This run uses the ASAP7 PDK with modified .lib files. The gates' delay, capacitance and power values were changed, so the results differ from those of the original ASAP7. The other PDK files (.lef, .gds, wire RC) are unchanged.

--- config.mk ---
export PLATFORM = asap7
export DESIGN_NAME = multicycle_control
export DESIGN_NICKNAME = d
export VERILOG_FILES = /design/src/rtl/cpu_pkg.sv /design/src/rtl/control_decode.sv /design/src/rtl/multicycle_control.sv
export SDC_FILE = /design/constraint.sdc
export NUM_CORES = 1
export LEC_CHECK = 0
export BUFFER_PORTS_ARGS = -buffer_cell BUFx2_ASAP7_75t_R
export CORE_UTILIZATION = 49
export CORNER = TC
export CTS_CLUSTER_SIZE = 20
export DETAILED_ROUTE_END_ITERATION = 6
export PLACE_DENSITY = 0.88
export SLEW_MARGIN = 20
export SYNTH_ARGS = -nofsm -noshare
export SYNTH_HDL_FRONTEND = slang
export SYNTH_SLANG_ARGS = --single-unit
export TC_NLDM_LIB_FILES = /design/modified/asap7sc7p5t_AO_RVT_TT_nldm_211120.lib /design/modified/asap7sc7p5t_INVBUF_RVT_TT_nldm_220122.lib /design/modified/asap7sc7p5t_OA_RVT_TT_nldm_211120.lib /design/modified/asap7sc7p5t_SIMPLE_RVT_TT_nldm_211120.lib /design/modified/asap7sc7p5t_SEQ_RVT_TT_nldm_220123.lib
--- constraint.sdc ---
# times in ps, capacitances in fF
create_clock -name clk -period 245 [get_ports clk]
set_input_delay 49 -clock clk [delete_from_list [all_inputs] [get_ports clk]]
set_output_delay 49 -clock clk [all_outputs]
set_load 0.5 [all_outputs]
--- src/rtl/cpu_pkg.sv ---
// Shared encodings for the multicycle CPU control path: opcodes, ALU control
// classes and the control FSM state type.
package cpu_pkg;

   localparam logic [5:0] OP_RTYPE = 6'h00;
   localparam logic [5:0] OP_ADDI  = 6'h08;
   localparam logic [5:0] OP_LW    = 6'h23;
   localparam logic [5:0] OP_SW    = 6'h2B;
   localparam logic [5:0] OP_BEQ   = 6'h04;

   localparam logic [2:0] ALU_RTYPE = 3'b000;
   localparam logic [2:0] ALU_ADD   = 3'b001;
   localparam logic [2:0] ALU_SUB   = 3'b010;

   // WB_I is the reg_dst=0 write-back used by addi.
   typedef enum logic [3:0] {
      S_IDLE,
      S_FETCH,
      S_DECODE,
      S_EXEC_R,
      S_EXEC_I,
      S_MEM_ADDR,
      S_MEM_RD,
      S_MEM_WB,
      S_MEM_WR,
      S_WB_R,
      S_WB_I,
      S_BRANCH,
      S_ERR
   } state_e;

   function automatic state_e decode_target(input logic [5:0] op);
      state_e nxt;
      case (op)
         OP_RTYPE:      nxt = S_EXEC_R;
         OP_ADDI:       nxt = S_EXEC_I;
         OP_LW, OP_SW:  nxt = S_MEM_ADDR;
         OP_BEQ:        nxt = S_BRANCH;
         default:       nxt = S_ERR;
      endcase
      return nxt;
   endfunction

endpackage

--- src/rtl/control_decode.sv ---
// Output decode for the multicycle controller: datapath strobes and selects
// from the current state (plus the fetch handshake for IR/PC latching).
module control_decode
   import cpu_pkg::*;
(
   input  state_e     state,
   input  logic       mem_ready,
   output logic [2:0] ALUOp,
   output logic       pc_write,
   output logic       pc_write_cond,
   output logic       ir_write,
   output logic       mem_read,
   output logic       mem_write,
   output logic       reg_write,
   output logic       reg_dst,
   output logic       alu_src,
   output logic       mem_to_reg,
   output logic       iord,
   output logic       busy,
   output logic       error
);

   always_comb begin
      ALUOp         = ALU_RTYPE;
      pc_write      = 1'b0;
      pc_write_cond = 1'b0;
      ir_write      = 1'b0;
      mem_read      = 1'b0;
      mem_write     = 1'b0;
      reg_write     = 1'b0;
      reg_dst       = 1'b0;
      alu_src       = 1'b0;
      mem_to_reg    = 1'b0;
      iord          = 1'b0;
      busy          = (state != S_IDLE);
      error         = 1'b0;
      case (state)
         S_FETCH: begin
            mem_read = 1'b1;
            ALUOp    = ALU_ADD;
            ir_write = mem_ready;
            pc_write = mem_ready;
         end
         S_DECODE:   ALUOp = ALU_ADD;
         S_EXEC_R:   ALUOp = ALU_RTYPE;
         S_EXEC_I, S_MEM_ADDR: begin
            ALUOp   = ALU_ADD;
            alu_src = 1'b1;
         end
         S_MEM_RD: begin
            mem_read = 1'b1;
            iord     = 1'b1;
         end
         S_MEM_WB: begin
            reg_write  = 1'b1;
            mem_to_reg = 1'b1;
         end
         S_MEM_WR: begin
            mem_write = 1'b1;
            iord      = 1'b1;
         end
         S_WB_R: begin
            reg_write = 1'b1;
            reg_dst   = 1'b1;
         end
         S_WB_I:     reg_write = 1'b1;
         S_BRANCH: begin
            ALUOp         = ALU_SUB;
            pc_write_cond = 1'b1;
         end
         S_ERR:      error = 1'b1;
         default: ;
      endcase
   end

endmodule

--- src/rtl/multicycle_control.sv ---
// Multicycle CPU control FSM with retired-instruction counter; output decoding
// lives in control_decode.
module multicycle_control
   import cpu_pkg::*;
#(
   parameter int CNT_W = 16
) (
   input  logic             clk,
   input  logic             rst_n,
   input  logic             run,
   input  logic [5:0]       opcode,
   input  logic             mem_ready,
   input  logic             zero,
   output logic [2:0]       ALUOp,
   output logic             pc_write,
   output logic             pc_write_cond,
   output logic             ir_write,
   output logic             mem_read,
   output logic             mem_write,
   output logic             reg_write,
   output logic             reg_dst,
   output logic             alu_src,
   output logic             mem_to_reg,
   output logic             iord,
   output logic             busy,
   output logic             error,
   output logic [CNT_W-1:0] retired
);

   state_e           state_q, state_d;
   logic             is_store_q, is_store_d;
   logic [CNT_W-1:0] retired_q, retired_d;
   logic             complete;

   // The branch decision is taken in the datapath, so zero is not needed here.
   logic unused_zero;
   assign unused_zero = zero;

   always_comb begin
      state_d    = state_q;
      is_store_d = is_store_q;
      retired_d  = retired_q;
      complete   = 1'b0;
      case (state_q)
         S_IDLE:     if (run) state_d = S_FETCH;
         S_FETCH:    if (mem_ready) state_d = S_DECODE;
         S_DECODE: begin
            // opcode is only valid here, so remember load vs store for MEM_ADDR.
            state_d    = decode_target(opcode);
            is_store_d = (opcode == OP_SW);
         end
         S_EXEC_R:   state_d = S_WB_R;
         S_EXEC_I:   state_d = S_WB_I;
         S_MEM_ADDR: state_d = is_store_q ? S_MEM_WR : S_MEM_RD;
         S_MEM_RD:   if (mem_ready) state_d = S_MEM_WB;
         S_MEM_WR:   complete = mem_ready;
         S_MEM_WB, S_WB_R, S_WB_I, S_BRANCH: complete = 1'b1;
         S_ERR:      if (!run) state_d = S_IDLE;
         default:    state_d = S_IDLE;
      endcase
      if (complete) begin
         retired_d = retired_q + CNT_W'(1);
         state_d   = run ? S_FETCH : S_IDLE;
      end
   end

   always_ff @(posedge clk) begin
      if (!rst_n) begin
         state_q    <= S_IDLE;
         is_store_q <= 1'b0;
         retired_q  <= '0;
      end else begin
         state_q    <= state_d;
         is_store_q <= is_store_d;
         retired_q  <= retired_d;
      end
   end

   assign retired = retired_q;

   control_decode u_decode (
      .state         (state_q),
      .mem_ready     (mem_ready),
      .ALUOp         (ALUOp),
      .pc_write      (pc_write),
      .pc_write_cond (pc_write_cond),
      .ir_write      (ir_write),
      .mem_read      (mem_read),
      .mem_write     (mem_write),
      .reg_write     (reg_write),
      .reg_dst       (reg_dst),
      .alu_src       (alu_src),
      .mem_to_reg    (mem_to_reg),
      .iord          (iord),
      .busy          (busy),
      .error         (error)
   );

endmodule

--- asap7_excerpts/config.mk ---
# Some lines of asap7/config.mk
# The design's config.mk overrides what is set with ?=.
export DONT_USE_CELLS          = *x1p*_ASAP7* *xp*_ASAP7*
export DONT_USE_CELLS          += SDF* ICG*
export PLACE_DENSITY ?= 0.60
export MIN_ROUTING_LAYER       ?= M2
export MIN_CLK_ROUTING_LAYER   ?= M4
export MAX_ROUTING_LAYER       ?= M7
--- asap7_excerpts/tech.lef ---
# Some lines of asap7/lef/asap7_tech_1x_201209.lef
LAYER M1
  TYPE ROUTING ;
  DIRECTION VERTICAL ;
  PITCH 0.036 ;
  WIDTH 0.018 ;
END M1
LAYER M2
  TYPE ROUTING ;
  DIRECTION HORIZONTAL ;
  WIDTH 0.018 ;
  PITCH 0.045 0.036 ;
END M2
LAYER M3
  TYPE ROUTING ;
  DIRECTION VERTICAL ;
  PITCH 0.036 ;
  WIDTH 0.018 ;
END M3
LAYER M4
  TYPE ROUTING ;
  DIRECTION HORIZONTAL ;
  PITCH 0.048 ;
  WIDTH 0.024 ;
END M4
LAYER M5
  TYPE ROUTING ;
  DIRECTION VERTICAL ;
  PITCH 0.048 ;
  WIDTH 0.024 ;
END M5
LAYER M6
  TYPE ROUTING ;
  DIRECTION HORIZONTAL ;
  PITCH 0.064 ;
  WIDTH 0.032 ;
END M6
LAYER M7
  TYPE ROUTING ;
  DIRECTION VERTICAL ;
  PITCH 0.064 ;
  WIDTH 0.032 ;
  TYPE ROUTING ;
  DIRECTION VERTICAL ;
END M7
# Some lines of asap7/lef/asap7sc7p5t_28_R_1x_220121a.lef
SITE asap7sc7p5t
  CLASS CORE ;
  SIZE 0.054 BY 0.270 ;
END asap7sc7p5t
--- asap7_excerpts/setRC.tcl ---
# Some lines of asap7/setRC.tcl
# kohm/um and fF/um, for estimates until the routed wires are extracted.
set_layer_rc -layer M2 -resistance 4.62311E-02 -capacitance 1.84542E-01
set_layer_rc -layer M3 -resistance 3.63251E-02 -capacitance 1.53955E-01
set_layer_rc -layer M4 -resistance 2.03083E-02 -capacitance 1.89434E-01
set_layer_rc -layer M5 -resistance 1.93005E-02 -capacitance 1.71593E-01
set_layer_rc -layer M6 -resistance 1.18619E-02 -capacitance 1.76146E-01
set_layer_rc -layer M7 -resistance 1.25311E-02 -capacitance 1.47030E-01
set_wire_rc -signal -resistance 3.23151E-02 -capacitance 1.73323E-01
set_wire_rc -clock -resistance 5.13971E-02 -capacitance 1.44549E-01
--- asap7_excerpts/modified/cells.lib ---
/* Modified .lib (not the original ASAP7 values) */
/* Excerpt of the modified library that the flow read. It holds, for a selection of cell families,
   the type with the most total area after synthesis of the first run. It also covers part of the
   worst setup path after synthesis of the first run. Some of that path's arcs have their delay
   table, with only the index points near the path's slews and loads. Of an arc's conditions, only
   those that set its delay on the path are kept. Further tables are examples, with their first few
   index points only. Units and nominal conditions, the same in each file, are given once. Other
   cells, attributes and tables are omitted. */
/* /design/modified/asap7sc7p5t_AO_RVT_TT_nldm_211120.lib (modified) */
library (asap7sc7p5t_AO_RVT_TT_nldm_211120) {
  delay_model : table_lookup;
  capacitive_load_unit (1,ff);
  leakage_power_unit : "1pW";
  time_unit : "1ps";
  voltage_unit : "1V";
  nom_voltage : 0.7;
  lu_table_template (delay_template_7x7_x1) {
    variable_1 : input_net_transition;
    variable_2 : total_output_net_capacitance;
  }
  cell (AO21x1_ASAP7_75t_R) {
    area : 0.08748;
    leakage_power () {
      value : 126.186;
    }
    pin (Y) {
      direction : output;
      function : "(A1 * A2) + (B)";
      max_capacitance : 46.08;
    }
    pin (A1) {
      direction : input;
      capacitance : 0.644989;
    }
    pin (A2) {
      direction : input;
      capacitance : 0.661223;
    }
    pin (B) {
      direction : input;
      capacitance : 0.662055;
    }
  }
  cell (AO221x1_ASAP7_75t_R) {
    area : 0.1458;
    pin (Y) {
      direction : output;
      function : "(A1 * A2) + (B1 * B2) + (C)";
      max_capacitance : 46.08;
      timing () {
        related_pin : "C";
        timing_sense : positive_unate;
        timing_type : combinational;
        when : "(A1 * !A2 * B1 * !B2)";
        cell_fall (delay_template_7x7_x1) {
          index_1 ("10, 20");
          index_2 ("1.44, 2.88");
          values ( \
            "27.6803, 32.5031", \
            "29.684, 34.4993" \
          );
        }
      }
    }
    pin (A1) {
      direction : input;
      capacitance : 0.547416;
    }
    pin (A2) {
      direction : input;
      capacitance : 0.507623;
    }
    pin (B1) {
      direction : input;
      capacitance : 0.60069;
    }
    pin (B2) {
      direction : input;
      capacitance : 0.562547;
    }
    pin (C) {
      direction : input;
      capacitance : 0.558723;
    }
  }
}
/* /design/modified/asap7sc7p5t_INVBUF_RVT_TT_nldm_220122.lib (modified) */
library (asap7sc7p5t_INVBUF_RVT_TT_nldm_211120) {
  lu_table_template (delay_template_7x7_x1) {
    variable_1 : input_net_transition;
    variable_2 : total_output_net_capacitance;
  }
  cell (BUFx2_ASAP7_75t_R) {
    area : 0.0729;
    leakage_power () {
      value : 160.983;
    }
    pin (Y) {
      direction : output;
      function : "A";
      max_capacitance : 92.16;
    }
    pin (A) {
      direction : input;
      capacitance : 0.796076;
    }
  }
  cell (BUFx6f_ASAP7_75t_R) {
    area : 0.1458;
    pin (Y) {
      direction : output;
      function : "A";
      max_capacitance : 184.32;
      timing () {
        related_pin : "A";
        timing_sense : positive_unate;
        timing_type : combinational;
        cell_fall (delay_template_7x7_x1) {
          index_1 ("5, 10, 20, 40");
          index_2 ("5.76, 11.52");
          values ( \
            "22.0872, 26.6742", \
            "24.3222, 28.9184", \
            "28.6443, 33.241", \
            "36.1148, 40.8712" \
          );
        }
      }
    }
    pin (A) {
      direction : input;
      capacitance : 1.79228;
    }
  }
  cell (INVx1_ASAP7_75t_R) {
    area : 0.04374;
    leakage_power () {
      value : 54.7399;
    }
    pin (Y) {
      direction : output;
      function : "!A";
      max_capacitance : 46.08;
    }
    pin (A) {
      direction : input;
      capacitance : 0.836903;
    }
  }
  cell (INVx3_ASAP7_75t_R) {
    area : 0.0729;
    pin (Y) {
      direction : output;
      function : "!A";
      max_capacitance : 92.16;
      timing () {
        related_pin : "A";
        timing_sense : negative_unate;
        timing_type : combinational;
        cell_fall (delay_template_7x7_x1) {
          index_1 ("20, 40, 80, 160");
          index_2 ("5.76, 11.52");
          values ( \
            "14.8206, 21.2264", \
            "19.7902, 27.8768", \
            "26.4636, 37.6448", \
            "35.0785, 50.7245" \
          );
        }
      }
    }
    pin (A) {
      direction : input;
      capacitance : 2.38526;
    }
  }
}
/* /design/modified/asap7sc7p5t_OA_RVT_TT_nldm_211120.lib (modified) */
library (asap7sc7p5t_OA_RVT_TT_nldm_211120) {
  lu_table_template (delay_template_7x7_x1) {
    variable_1 : input_net_transition;
    variable_2 : total_output_net_capacitance;
  }
  power_lut_template (power_template_7x7_x1) {
    variable_1 : input_transition_time;
    variable_2 : total_output_net_capacitance;
  }
  cell (OA211x2_ASAP7_75t_R) {
    area : 0.11664;
    pin (Y) {
      direction : output;
      function : "(A1 * B * C) + (A2 * B * C)";
      max_capacitance : 92.16;
      timing () {
        related_pin : "B";
        timing_sense : positive_unate;
        timing_type : combinational;
        when : "(A1 * !A2 * C)";
        cell_rise (delay_template_7x7_x1) {
          index_1 ("10, 20, 40");
          index_2 ("1.44, 2.88");
          values ( \
            "33.5099, 38.4389", \
            "36.3562, 41.2828", \
            "41.9775, 46.8133" \
          );
        }
      }
    }
    pin (A1) {
      direction : input;
      capacitance : 0.566187;
    }
    pin (A2) {
      direction : input;
      capacitance : 0.599613;
    }
    pin (B) {
      direction : input;
      capacitance : 0.456822;
    }
    pin (C) {
      direction : input;
      capacitance : 0.469167;
    }
  }
  cell (OA21x2_ASAP7_75t_R) {
    area : 0.10206;
    leakage_power () {
      value : 184.935;
    }
    pin (Y) {
      direction : output;
      function : "(A1 * B) + (A2 * B)";
      max_capacitance : 92.16;
      internal_power () {
        related_pin : "B";
        when : "(!A1 * A2)";
        rise_power (power_template_7x7_x1) {
          index_1 ("5, 10");
          index_2 ("1.44, 2.88, 5.76");
          values ( \
            "0.113277, 0.118751, 0.124305", \
            "0.110862, 0.116171, 0.121867" \
          );
        }
      }
    }
    pin (A1) {
      direction : input;
      capacitance : 0.643433;
    }
    pin (A2) {
      direction : input;
      capacitance : 0.678474;
    }
    pin (B) {
      direction : input;
      capacitance : 0.664279;
    }
  }
}
/* /design/modified/asap7sc7p5t_SIMPLE_RVT_TT_nldm_211120.lib (modified) */
library (asap7sc7p5t_SIMPLE_RVT_TT_nldm_211120) {
  lu_table_template (delay_template_7x7_x1) {
    variable_1 : input_net_transition;
    variable_2 : total_output_net_capacitance;
  }
  power_lut_template (power_template_7x7_x1) {
    variable_1 : input_transition_time;
    variable_2 : total_output_net_capacitance;
  }
  cell (AND3x1_ASAP7_75t_R) {
    area : 0.08748;
    leakage_power () {
      value : 151.14;
    }
    pin (Y) {
      direction : output;
      function : "(A * B * C)";
      max_capacitance : 46.08;
      timing () {
        related_pin : "A";
        timing_sense : positive_unate;
        timing_type : combinational;
        cell_rise (delay_template_7x7_x1) {
          index_1 ("5, 10");
          index_2 ("0.72, 1.44");
          values ( \
            "19.9319, 23.3739", \
            "21.1111, 24.5961" \
          );
        }
      }
      internal_power () {
        related_pin : "C";
        rise_power (power_template_7x7_x1) {
          index_1 ("5, 10");
          index_2 ("0.72, 1.44, 2.88");
          values ( \
            "0.0798043, 0.0832855, 0.0870272", \
            "0.07718, 0.0805017, 0.0842658" \
          );
        }
      }
    }
    pin (A) {
      direction : input;
      capacitance : 0.855145;
    }
    pin (B) {
      direction : input;
      capacitance : 0.801872;
    }
    pin (C) {
      direction : input;
      capacitance : 0.80082;
    }
  }
  cell (NAND2x1_ASAP7_75t_R) {
    area : 0.08748;
    leakage_power () {
      value : 88.4984;
    }
    pin (Y) {
      direction : output;
      function : "(!A) + (!B)";
      max_capacitance : 46.08;
      timing () {
        related_pin : "A";
        timing_sense : negative_unate;
        timing_type : combinational;
        cell_rise (delay_template_7x7_x1) {
          index_1 ("5, 10");
          index_2 ("0.72, 1.44, 2.88");
          values ( \
            "8.40545, 10.8065, 15.4895", \
            "9.79493, 12.2747, 16.9421" \
          );
        }
      }
    }
    pin (A) {
      direction : input;
      capacitance : 1.18822;
    }
    pin (B) {
      direction : input;
      capacitance : 1.1884;
    }
  }
  cell (NOR2x1_ASAP7_75t_R) {
    area : 0.08748;
    leakage_power () {
      value : 118.17;
    }
    pin (Y) {
      direction : output;
      function : "(!A * !B)";
      max_capacitance : 46.08;
      timing () {
        related_pin : "A";
        timing_sense : negative_unate;
        timing_type : combinational;
        cell_rise (delay_template_7x7_x1) {
          index_1 ("5, 10, 20");
          index_2 ("0.72, 1.44");
          values ( \
            "7.12204, 9.27502", \
            "8.27587, 10.4459", \
            "10.1078, 12.5224" \
          );
        }
      }
    }
    pin (A) {
      direction : input;
      capacitance : 1.39189;
    }
    pin (B) {
      direction : input;
      capacitance : 1.41388;
    }
  }
  cell (OR3x1_ASAP7_75t_R) {
    area : 0.08748;
    leakage_power () {
      value : 148.18;
    }
    pin (Y) {
      direction : output;
      function : "(A) + (B) + (C)";
      max_capacitance : 46.08;
      timing () {
        related_pin : "A";
        timing_sense : positive_unate;
        timing_type : combinational;
        cell_rise (delay_template_7x7_x1) {
          index_1 ("5, 10, 20");
          index_2 ("0.72, 1.44, 2.88");
          values ( \
            "12.2403, 15.0558, 20.4062", \
            "13.782, 16.5921, 21.951", \
            "16.427, 19.2439, 24.6087" \
          );
        }
      }
    }
    pin (A) {
      direction : input;
      capacitance : 0.591509;
    }
    pin (B) {
      direction : input;
      capacitance : 0.553062;
    }
    pin (C) {
      direction : input;
      capacitance : 0.553348;
    }
  }
  cell (TIELOx1_ASAP7_75t_R) {
    area : 0.04374;
    leakage_power () {
      value : 2.2516;
    }
    pin (L) {
      direction : output;
      function : "0";
    }
  }
  cell (XNOR2x2_ASAP7_75t_R) {
    area : 0.16038;
    leakage_power () {
      value : 253.095;
    }
    pin (Y) {
      direction : output;
      function : "(A * B) + (!A * !B)";
      max_capacitance : 92.16;
      timing () {
        related_pin : "A";
        timing_sense : positive_unate;
        timing_type : combinational;
        when : "B";
        cell_rise (delay_template_7x7_x1) {
          index_1 ("5, 10");
          index_2 ("1.44, 2.88");
          values ( \
            "32.3989, 37.8667", \
            "34.1072, 39.5743" \
          );
        }
      }
    }
    pin (A) {
      direction : input;
      capacitance : 1.27418;
    }
    pin (B) {
      direction : input;
      capacitance : 1.23186;
    }
  }
}
/* /design/modified/asap7sc7p5t_SEQ_RVT_TT_nldm_220123.lib (modified) */
library (asap7sc7p5t_SEQ_RVT_TT_nldm_220123) {
  lu_table_template (delay_template_7x7) {
    variable_1 : input_net_transition;
    variable_2 : total_output_net_capacitance;
  }
  power_lut_template (passive_power_template_7x1) {
    variable_1 : input_transition_time;
  }
  cell (DFFHQNx1_ASAP7_75t_R) {
    area : 0.2916;
    leakage_power () {
      value : 243.521;
    }
    pin (QN) {
      direction : output;
      function : "IQN";
      max_capacitance : 46.08;
      timing () {
        related_pin : "CLK";
        timing_sense : non_unate;
        timing_type : rising_edge;
        cell_rise (delay_template_7x7) {
          index_1 ("5, 10");
          index_2 ("5.76, 11.52");
          values ( \
            "67.8923, 89.8726", \
            "69.5022, 91.4826" \
          );
        }
      }
    }
    pin (CLK) {
      direction : input;
      capacitance : 0.465241;
      internal_power () {
        when : "(!D * !QN)";
        fall_power (passive_power_template_7x1) {
          index_1 ("5, 10");
          values ( \
            "0.539407, 0.536181" \
          );
        }
      }
    }
    pin (D) {
      direction : input;
      capacitance : 0.547646;
    }
    ff (IQN,IQNN) {
      clocked_on : "CLK";
      next_state : "!D";
    }
  }
}
Results with the modified .lib:
# After elaboration in Yosys (flattened, before gate mapping)
# Index checks and enable logic that the tools add are counted.
# totals
ff_bits	21
in_bits	11
out_inout_bits	31
wordCells	58
# op_classes
n_mux	21
eq_ne	21
n_reduce_logical	12
add_sub_neg	1
# op_table
op	count
4-bit one-hot mux with 9 select lines	1
4-bit two-way mux	6
4-bit == test, second input constant	5
16-bit by 1-bit adder with 16-bit output, second input constant	1
4-bit by 3-bit == test with 1-bit output, second input constant	4
4-bit one-hot mux with 4 select lines	1
6-bit == test, second input constant	2
3-bit inequality test, second input constant	4
1-bit two-way mux	11
4-bit by 2-bit == test with 1-bit output, second input constant	2
2-bit OR reduction	4
4-bit OR reduction	2
6-bit by 3-bit == test with 1-bit output, second input constant	1
6-bit by 4-bit == test with 1-bit output, second input constant	1
6-bit zero test	1
5-bit AND reduction	1
5-bit OR reduction	1
4-bit by 1-bit == test with 1-bit output, second input constant	1
4-bit zero test	1
2-bit one-hot mux with 2 select lines	1
4-bit nonzero test	1
3-bit OR reduction	1
2-bit by 1-bit inequality test with 1-bit output, second input constant	1
1-bit one-hot mux with 2 select lines	1

# Longest topological paths before layout
# Gate-level depths: netlist of the first run.
# logic_depth
ltp_word	5
ltp_mapped	7
ltp_nobuf	5

# Cells and area by module
# A second synthesis of the first run with hierarchy kept.
# unflattened
cells_unflattened	187
area_unflattened_um2	21.608
# modules_own_cells
mod	area_each_um2	seq_area_each_um2	n_inst	cells_each
multicycle_control	18.823	6.124	1	157
control_decode	2.785	0.000	1	30

# Worst setup path after synthesis of the first run
# Ideal clock, no wire load.
# synth_timing
path_type	reg-to-reg
startpoint	reg state_q[2]
endpoint	reg retired_q[5] (netlist: retired[5])
t_arrival_ps	258.9
path_slack_ps	-33.0
path_stages_with_launch	8
setup_ps	19.0
period_less_slack_ps	278.0
t_required_ps	226.0
path_buffers	2
cell_sequence	DFFHQNx1 -> INVx3 -> OA21x2 -> AO221x1 -> BUFx6f -> BUFx12f -> OAI21x1 -> OA211x2
# synth_via
elab_chain_len	3
elab_cells_between_ends	7
cone_classes	eq/ne: 5; mux: 1; reduce/logical: 1
# synth_lines
item	line_no	text
start, declared	multicycle_control.sv:30	state_e state_q, state_d;
start signal, assigned	multicycle_control.sv:73	state_q <= state_d;
4-bit == test / 4-bit by 3-bit == test with 1-bit output (equally long branches)	multicycle_control.sv:44	case (state_q)
4-bit OR reduction	-	
1-bit one-hot mux with 2 select lines *	multicycle_control.sv:44	
end signal, assigned	multicycle_control.sv:75	retired_q <= retired_d;
end, declared	multicycle_control.sv:32	logic [CNT_W-1:0] retired_q, retired_d;
# Every way passes the cells marked *; elsewhere a longest branch is shown, timed or not.
# A chain may end at the register's enable or synchronous reset.

# Final worst setup path of the first run
# layout_timing
startpoint	reg state_q[1]
endpoint	out reg_write
# layout_via
elab_chain_len	3
elab_cells_between_ends	5
cone_classes	eq/ne: 3; mux: 1; reduce/logical: 1
# layout_lines
item	line_no	text
4-bit == test / 4-bit by 3-bit == test with 1-bit output (equally long branches)	control_decode.sv:37	case (state)
3-bit OR reduction (no source line) *	-	
1-bit two-way mux *	control_decode.sv:37	
end, declared	multicycle_control.sv:20	output logic reg_write,
# Marks and branches as above.

# Cells and area after synthesis of the first run, for the excerpt's cell types
# synth_cells_by_type
lib_cell	count	area_um2
DFFHQNx1	21	6.124
AND3x1	15	1.312
OA21x2	12	1.225
INVx1	26	1.137
OR3x1	13	1.137
AO21x1	10	0.875
OA211x2	7	0.816
NOR2x1	8	0.700
NAND2x1	7	0.612
BUFx2	8	0.583
AO221x1	3	0.437
XNOR2x2	1	0.160
BUFx6f	1	0.146
INVx3	2	0.146
TIELOx1	1	0.044
other types (20)	56	6.663
total	191	22.118

# Slew, load and delay along the worst setup path after synthesis of the first run
# Ideal clock, no wire load.
# synth_path_start
path_type	reg-to-reg
launch_clk_at_ps	0.0
# synth_arcs
lib_cell	arc	edges	input_transition_ps	fanout	load_cap_fF	cell_delay_ps
DFFHQNx1	CLK to QN	rise to rise	0.0	4	5.92	66.9
INVx3	A to Y	rise to fall	57.8	9	6.69	24.3
OA21x2	A2 to Y	fall to fall	27.6	2	1.57	36.7
AO221x1	C to Y	fall to fall	15.4	1	1.79	29.9
BUFx6f	A to Y	fall to fall	15.6	7	7.91	28.5
BUFx12f	A to Y	fall to fall	16.8	10	7.82	26.0
OAI21x1	A1 to Y	fall to rise	12.1	1	0.46	13.6
OA211x2	B to Y	rise to rise	18.8	1	0.55	33.0
# synth_path_end
t_arrival_ps	258.9
t_required_ps	226.0
path_slack_ps	-33.0

Results with the modified .lib:
==> summary.md, run 1 <==
The run finished, with violations left. The final reports fail on negative setup slack. For this design the ratio of total power to cell area is 14,680 mW/mm^2. The number of nets at the end of the flow was 278; the number of pins with negative max-slew slack in the final report was 0. The tools report the kind of capture point of the worst setup path as an output port. In the detailed route, the total length drawn on M3 is 271 um. Entering global routing, the biggest net connects 23 pins. After legalization and detailed placement, the total HPWL measured 354.5 um. The die is 8.718 um tall.

Summed over all nets, the switching power comes to 208.1 uW. The critical path data required time came out at 196 ps. In the final layout, the multi-input gates occupy 14.01 um^2. The number of buffers inserted during clock tree synthesis came out at 3. The tools report the global-route usage over all layers as 8.242%.

The nature of the critical path startpoint is a flip-flop. For the via count of the first global-routing pass, the log shows 1,931. Timing would allow up to 3045 MHz. From synthesis to final layout, the design area changed by 40.08%. The relative contribution of sequential cells to total power was 27.4%; the chip width was 8.718 um. The average instance in the mapped netlist occupies 0.1158 um^2. The path type of the worst min-delay path is primary input to flip-flop.

In this run the most critical hold path is launched from opcode[2]. Once detail routing completed, the nets flagged for antenna violations numbered 0. For the finished layout, the period the worst path requires is 328.4 ps. The run gives 0 as the overflow left after global routing. Total setup violations reported at the end of the flow: 35. Data on the critical path arrives at its endpoint at 279 ps. For the pin with the worst max-slew slack, the measured transition is 109.0 ps. The post-route DRC violation count was 0.

Among all flip-flop cells after synthesis, the most frequent one is DFFHQNx1_ASAP7_75t_R. The count of final hold-check violations came out at 0. Setup repair after global routing could not meet its margin everywhere. The tools report the combinational power share as 62.8%. The register bit count reported by yosys was 21; the placement row count was 24. For this design the static power due to leakage is 41.65 nW. The first global-routing pass estimated 828 um of wire. For this run, the register share of the synthesized area comes to 27.69%. 42 I/O pins were placed. The count of maximum capacitance violations was 0; the number of clock sinks was 21. Clock latency on the worst-skew pair, taken at its later pin, is 61 ps. After clock tree synthesis, the flow added hold-fix buffers numbering 0. The maximum fanout count along the critical path works out to 4.

After synthesis, the share of flip-flops with an asynchronous set or reset is 0%. For the smallest setup slack after layout, the log shows -83.43 ps. The final critical path takes up 134.1% of the cycle. Share of final-layout standard cells stronger than drive strength 1: 53.76%.

After synthesis, the netlist uses 35 different library cells. The number of filler instances in the final layout was 191; the total number of yosys warnings was 1. The number of diodes was 0. Dividing the detail-routed via count by the number of cells gives 6.538. Total routed wire length on the M2 layer: 174 um. The cell area that synthesis handed to floorplanning was 22.12 um^2. Leaving out fill and tap cells, the most frequent cells in the layout are 35 x BUFx2_ASAP7_75t_R, 35 x BUFx3_ASAP7_75t_R, 25 x INVx1_ASAP7_75t_R.

The maximum buffer depth of the clock tree was 2. In this run, the number of DRC markers left after iteration 0 of detailed routing was 30. In this run the tightest slew margin relative to its limit is 65.92%. The sequential cells in the finished layout cover a total of 6.167 um^2. The full die area was 76.00 um^2; the number of instances in the synthesized netlist was 191. The average detailed-routed wire length per instance is 1.621 um, and the net count after synthesis is 202. Internal portion of total power: 246.9 uW.

Across the VDD grid, the largest voltage drop is 3259 uV. The routed design uses 45 um of M4 wire. The switching part of the total is 45.73%. The clock-pin slew on the worst setup and hold paths was 44 ps; the total number of H-tree levels was 1. The run gives 455.0 uW as the overall power. The floorplan step defined a core boundary enclosing 43.04 um^2. The cell at the root of the clock tree was BUFx2_ASAP7_75t_R.

The critical register-to-register path startpoint was state_q[2]$_SDFFE_PN0P_. TritonCTS built the clock tree. The initial cell density of the core came out at 51.39%. Total iterations of the first detailed-routing run: 4. The number of buffers added on ports was 39. The most critical setup path has its startpoint at state_q[1]$_SDFFE_PN0P_. The wire length after detailed routing is 509 um, and the placer congestion estimate is 0.4865. For the total number of vias, the log shows 2,053.

The run gives 5.662 ps as the post-route clock skew. OpenSTA, run right after detailed placement, puts the worst setup slack at -28.02 ps. The run gives 9.7% as the clock power share. The critical path in this run is classified as flip-flop to output port.
-- worst max-delay path, cell delays in order, from the launching register on --
cell and delay (ps):
DFFHQNx2_ASAP7_75t_R 76, BUFx6f_ASAP7_75t_R 34, XOR2x2_ASAP7_75t_R 48, AND3x1_ASAP7_75t_R 23
OR2x2_ASAP7_75t_R 18, BUFx3_ASAP7_75t_R 19
-- final timing paths --
path | end | slack, ps | cells after the start
hold / removal | state_q[3]$_SDFFE_PN0P_ | 26 | 5
hold reg to reg | retired[12]$_SDFFE_PN0P_ | 57 | 1
setup reg to reg | state_q[0]$_SDFFE_PN0P_ | -59 | 7
setup / recovery | reg_write | -83 | 5
-- cell families (layout without fill, tap and decap cells) --
family          count (synthesis)  after routing  synth area share (%)
simple gates                   79             79                 33.68
flops                          21             21                 27.69
compound gates                 47             48                 25.38
other cells                     1              1                0.1978
buf+inv                        41            115                 11.60
xor+xnor                        2              2                 1.450
-- timing repair --
action | 4_1_cts | 5_1_grt
cloned | 2 | 0
setup endpoints to repair | 34 | 37
setup buffers | 9 | 6
pin swaps | 18 | 3
gates resized for setup | 36 | 1
-- per-stage QoR --
step	cells	TNS (ps)	util, %	area (um^2)	hold WS, ps
after floorplan	191	-210.5	-	22.45	53.50
after global placement	293	-267.6	64.60	27.80	56.53
after detailed placement	293	-311.2	64.60	27.80	56.83
after CTS	308	-1605	70.63	30.40	25.19
after global routing	314	-1918	71.99	30.98	26.20
final	314	-1693	71.99	30.98	26.13
-- Yosys cell counts (2+ instances only) --
cell	number	area share, %
AOI21x1_ASAP7_75t_R	2	1.1
OA21x2_ASAP7_75t_R	12	5.5
NOR2x1_ASAP7_75t_R	8	3.2
OAI21x1_ASAP7_75t_R	4	2.1
AOI221x1_ASAP7_75t_R	2	1.8
NAND2x1_ASAP7_75t_R	7	2.8
AND5x1_ASAP7_75t_R	5	2.6
BUFx3_ASAP7_75t_R	2	0.79
AND3x1_ASAP7_75t_R	15	5.9
AO221x1_ASAP7_75t_R	3	2.0
NOR3x1_ASAP7_75t_R	2	1.5
AO21x1_ASAP7_75t_R	10	4.0
OR5x1_ASAP7_75t_R	2	1.1
OA211x2_ASAP7_75t_R	7	3.7
DFFHQNx1_ASAP7_75t_R	21	28
BUFx2_ASAP7_75t_R	8	2.6
OR2x2_ASAP7_75t_R	9	3.6
AO31x2_ASAP7_75t_R	2	2.1
AND2x2_ASAP7_75t_R	9	3.6
AO21x2_ASAP7_75t_R	2	0.92
INVx1_ASAP7_75t_R	26	5.1
INVx3_ASAP7_75t_R	2	0.66
OR4x1_ASAP7_75t_R	5	2.3
OR3x1_ASAP7_75t_R	13	5.1
AND4x1_ASAP7_75t_R	3	1.4
-- power groups by stage --
stage / clock (mW) / combinational (mW) / sequential (mW)
6_report: 0.0443 / 0.286 / 0.125
4_1_cts: 0.0450 / 0.273 / 0.126
5_1_grt: 0.0472 / 0.298 / 0.125
3_3_place_gp: 0 / 0.227 / 0.129
2_1_floorplan: 0 / 0.175 / 0.128
3_5_place_dp: 0 / 0.230 / 0.129
-- metal layers --
layer	track usage (%)	part of all wire, %
M7	0	0
M6	0	0
M5	1.964	3.5
M4	2.413	8.8
M3	18.53	53
M2	16.56	34
-- registers in the layout, summed over array words and instances, names as in the netlist --
name	count
is_store_q	1
retired	16
state_q	4
-- final cells by class --
cell class,instances,area share [%]
clock buffers,4,1.082
flip-flops and latches,21,19.91
inverters,28,4.188
tie cells,1,0.1412
multi-input cells,129,45.22
repair buffers,83,24.94
well taps,48,4.518
Power figures use the tool's default switching activity.
==> run 2, diff against run 1 <==
--- a/config.mk
+++ b/config.mk
@@ -6,11 +6,12 @@
 export NUM_CORES = 1
 export LEC_CHECK = 0
 export BUFFER_PORTS_ARGS = -buffer_cell BUFx2_ASAP7_75t_R
-export CORE_UTILIZATION = 49
+export CORE_UTILIZATION = 50
 export CORNER = TC
+export CTS_BUF_LIST = BUFx4_ASAP7_75t_R
 export CTS_CLUSTER_SIZE = 20
 export DETAILED_ROUTE_END_ITERATION = 6
-export PLACE_DENSITY = 0.88
+export PLACE_DENSITY = 0.89
 export SLEW_MARGIN = 20
 export SYNTH_ARGS = -nofsm -noshare
 export SYNTH_HDL_FRONTEND = slang
Results with the modified .lib:
==> run 2 against run 1 <==
The run still ends with negative setup slack unresolved. Worst setup slack lost 2.8 ps. Flip-flop and latch count did not move. Hold slack got worse by 6.0 ps. Critical path depth stayed put. Combinational power down 3%. Clock power up 9.7%. Register-to-register slack got worse by 13 ps.
==> summary.md, run 2 (same netlist as run 1, synthesis figures left out) <==
For the number of top-level pins, the log shows 42 (unchanged). The cell at the root of the clock tree was BUFx4_ASAP7_75t_R (was BUFx2_ASAP7_75t_R). TritonCTS built the clock tree. The logs give 2,096 (was 2,053) for the total number of vias and 66.03% (was 65.92%) for the max-slew headroom at the worst pin. The logs give 3 (unchanged) for the number of buffers inserted during clock tree synthesis and 68 ps (was 61 ps) for the clock latency of the later-clocked register in the worst-skew pair.

The number of diodes was 0 (unchanged); the worst stage delay on the critical path was 73 ps (was 76 ps). Violated checks: negative setup slack (unchanged). Capturing element of the worst setup path: reg_write (unchanged).

The kind of capture point of the worst setup path was an output port (unchanged). The smallest setup slack after layout came out at -86.25 ps (was -83.43 ps). The startpoint of the most critical setup path is state_q[1]$_SDFFE_PN0P_ (unchanged). The total setup violations reported at the end of the flow came out at 34 (was 35). The count of buffering cells on the critical path with inverters included came out at 2 (unchanged). The tools report the critical register-to-register path startpoint as state_q[2]$_SDFFE_PN0P_ (unchanged). Placement row count: 24 (unchanged). The run gives 2 (unchanged) as the maximum buffer depth of the clock tree. The leakage power total is 41.02 nW (was 41.65 nW), and the maximum ir drop on the vdd rail is 3199 uV (was 3259 uV).

The non-filler instance count after layout was 313 (was 314). The number of pins with negative max-slew slack in the final report is 0 (unchanged), and the count of final hold-check violations is 0 (unchanged). The run gives -1829 ps (was -1693 ps) as the final setup TNS. The run gives 0 (unchanged) as the residual antenna-violating net count after detailed routing. The nature of the critical path startpoint is a flip-flop (unchanged). The total routed wire length on the M2 layer came out at 170 um (was 174 um). The largest net degree at the start of global routing came out at 23 (unchanged). The average detailed-routed wire length per instance came out at 1.633 um (was 1.621 um). The cell count of the worst reg-to-reg path is 9 (was 7). The tools report the post-route DRC violation count as 0 (unchanged). The sum of M4 wire segment lengths after detailed routing was 56 um (was 45 um); the overflow left after global routing was 0 (unchanged).

The full die area came out at 74.82 um^2 (was 76.00 um^2). The cell family with the largest share of critical-path delay was flip-flops (unchanged). The placer congestion estimate was 0.5058 (was 0.4865).

The run gives 51.81% (was 51.39%) as the initial cell density of the core. The tools report the end of the worst register-to-register path as retired[10]$_SDFFE_PN0P_ (was state_q[0]$_SDFFE_PN0P_). For the post-route clock skew, the log shows 4.562 ps (was 5.662 ps). The overall power was 450.8 uW (was 455.0 uW). The tools report the arrival time of data at the critical path endpoint as 282 ps (was 279 ps). The global-route wire length before repair was 858 um (was 828 um).

The share of final-layout standard cells stronger than drive strength 1 came out at 54.34% (was 53.76%). The ratio of routed vias to standard cells is 6.696 (was 6.538), and the count of maximum capacitance violations is 0 (unchanged). The clock period minus final worst setup slack came out at 331.3 ps (was 328.4 ps). Highest-delay cell along the critical path: DFFHQNx2_ASAP7_75t_R (unchanged).

Half-perimeter wire length of the detailed placement result: 348.1 um (was 354.5 um). The cell count after placement came out at 290 (was 293). Leaving out fill and tap cells, the most frequent cell in the layout is BUFx3_ASAP7_75t_R. Path type of the worst setup path: flip-flop to output port (unchanged).

The worst-case hold slack was 20.14 ps (was 26.13 ps). The final worst-path cycle share was 135.2% (was 134.1%); the wire length after detailed routing was 511 um (was 509 um). The number of buffers added on ports was 39 (unchanged). The tools report the number of DRC markers in iteration 0 as 26 (was 30). The M3 routed wirelength was 262 um (was 271 um).

The path type of the worst min-delay path is primary input to flip-flop (unchanged). The maximum fanout count along the critical path works out to 3 (was 4). The chip width was 8.650 um (was 8.718 um); the worst setup slack for register-to-register paths was -72 ps (was -59 ps). The run gives 42.69 um^2 (was 43.04 um^2) as the area of the placeable core. Leading cell types in the layout, fill and taps excluded: 35 x BUFx3_ASAP7_75t_R, 34 x BUFx2_ASAP7_75t_R, 24 x INVx1_ASAP7_75t_R (was 35 x BUFx2_ASAP7_75t_R, 35 x BUFx3_ASAP7_75t_R, 25 x INVx1_ASAP7_75t_R). Critical path cell sequence: BUFx6f, XOR2x2, AND3x1, OR2x2, BUFx3 (unchanged). The vertical die dimension works out to 8.650 um (was 8.718 um). The run gives 196 ps (about the same) as the critical path data required time. Power per cell area: 14,680 mW/mm^2 (about the same). The global-route usage over all layers is 8.621% (was 8.242%). The run finished, with violations left. The slew at the pin with the worst max-slew slack is 108.7 ps (was 109.0 ps).

The start point of the worst hold path was opcode[2] (unchanged). The logs give 3019 MHz (was 3045 MHz) for the highest clock rate and -33.57 ps (was -28.02 ps) for the worst slack at placement. The clock-pin slew on the worst setup and hold paths is 31 ps (was 44 ps), and the via count of the first global-routing pass is 1,970 (was 1,931).

For the number of nets at the end of the flow, the log shows 277 (was 278). The layout-stage area growth over the synthesis result was 38.83% (was 40.08%). The total number of H-tree levels was 1 (unchanged); the number of flip-flops in the largest register was 16 (unchanged). The tools report the total iterations of the first detailed-routing run as 3 (was 4). The number of clock sinks is 21 (unchanged), and the logic depth of the worst setup path including buffers is 5 (unchanged). Setup repair after global routing could not meet its margin everywhere.
==> run 2: final cells by class <==
type                            count  area [um^2]
Sequential cell                    21        6.167
Tie cell                            1      0.04374
Multi-Input combinational cell    129        13.98
Clock inverter                      1      0.05832
Timing Repair Buffer               82        7.436
Inverter                           28        1.312
Clock buffer                        3       0.3062
Tap cell                           48        1.400
Fill cell                         208        11.98
==> run 2: metrics by stage <==
stage	util [%]	area [um^2]
after floorplan	-	22.45
after global placement	64.38	27.48
after detailed placement	64.38	27.48
after CTS	70.25	29.99
after global routing	71.93	30.71
final	71.93	30.71
==> run 2: repair_timing <==
action / in CTS / in global routing
endpoints found under the setup margin: 35 / 38
gates cloned: 2 / 0
setup buffers: 10 / 7
pin swaps: 11 / 3
hold buffers: 0 / 0
resized for setup: 29 / 4
==> run 2: worst min path at each step <==
stage,slack [ps],cells after the start,endpoint
floorplan,54,1,retired[12]$_SDFFE_PN0P_
CTS,21,5,state_q[3]$_SDFFE_PN0P_
finish,20,5,state_q[3]$_SDFFE_PN0P_
global placement,57,1,retired[12]$_SDFFE_PN0P_
detailed placement,56,1,retired[12]$_SDFFE_PN0P_
global route,20,5,state_q[3]$_SDFFE_PN0P_
==> run 2: where the power goes <==
group	leakage [nW]	internal, mW	switching (mW)
sequential	5.06	0.110	0.0162
clock	0.477	0.0144	0.0342
combinational	35.5	0.120	0.156
==> run 2: worst register-to-register path, stage delays in order, from the launching register on <==
cell and delay, ps:
DFFHQNx2_ASAP7_75t_R 80, BUFx6f_ASAP7_75t_R 36, NOR2x2_ASAP7_75t_R 10, BUFx3_ASAP7_75t_R 25
NAND2x2_ASAP7_75t_R 9, BUFx3_ASAP7_75t_R 22, AOI221x1_ASAP7_75t_R 19, BUFx6f_ASAP7_75t_R 34
AND5x1_ASAP7_75t_R 43, OA21x2_ASAP7_75t_R 26
==> run 2: per-layer routing <==
metal,global-route usage (%),vias up,share of wire (%)
M7,0,-,0
M6,0,0,0
M5,3.250,0,4.1
M4,2.069,32,11
M3,17.79,163,51
M2,18.55,1082,33
M1,-,819,-
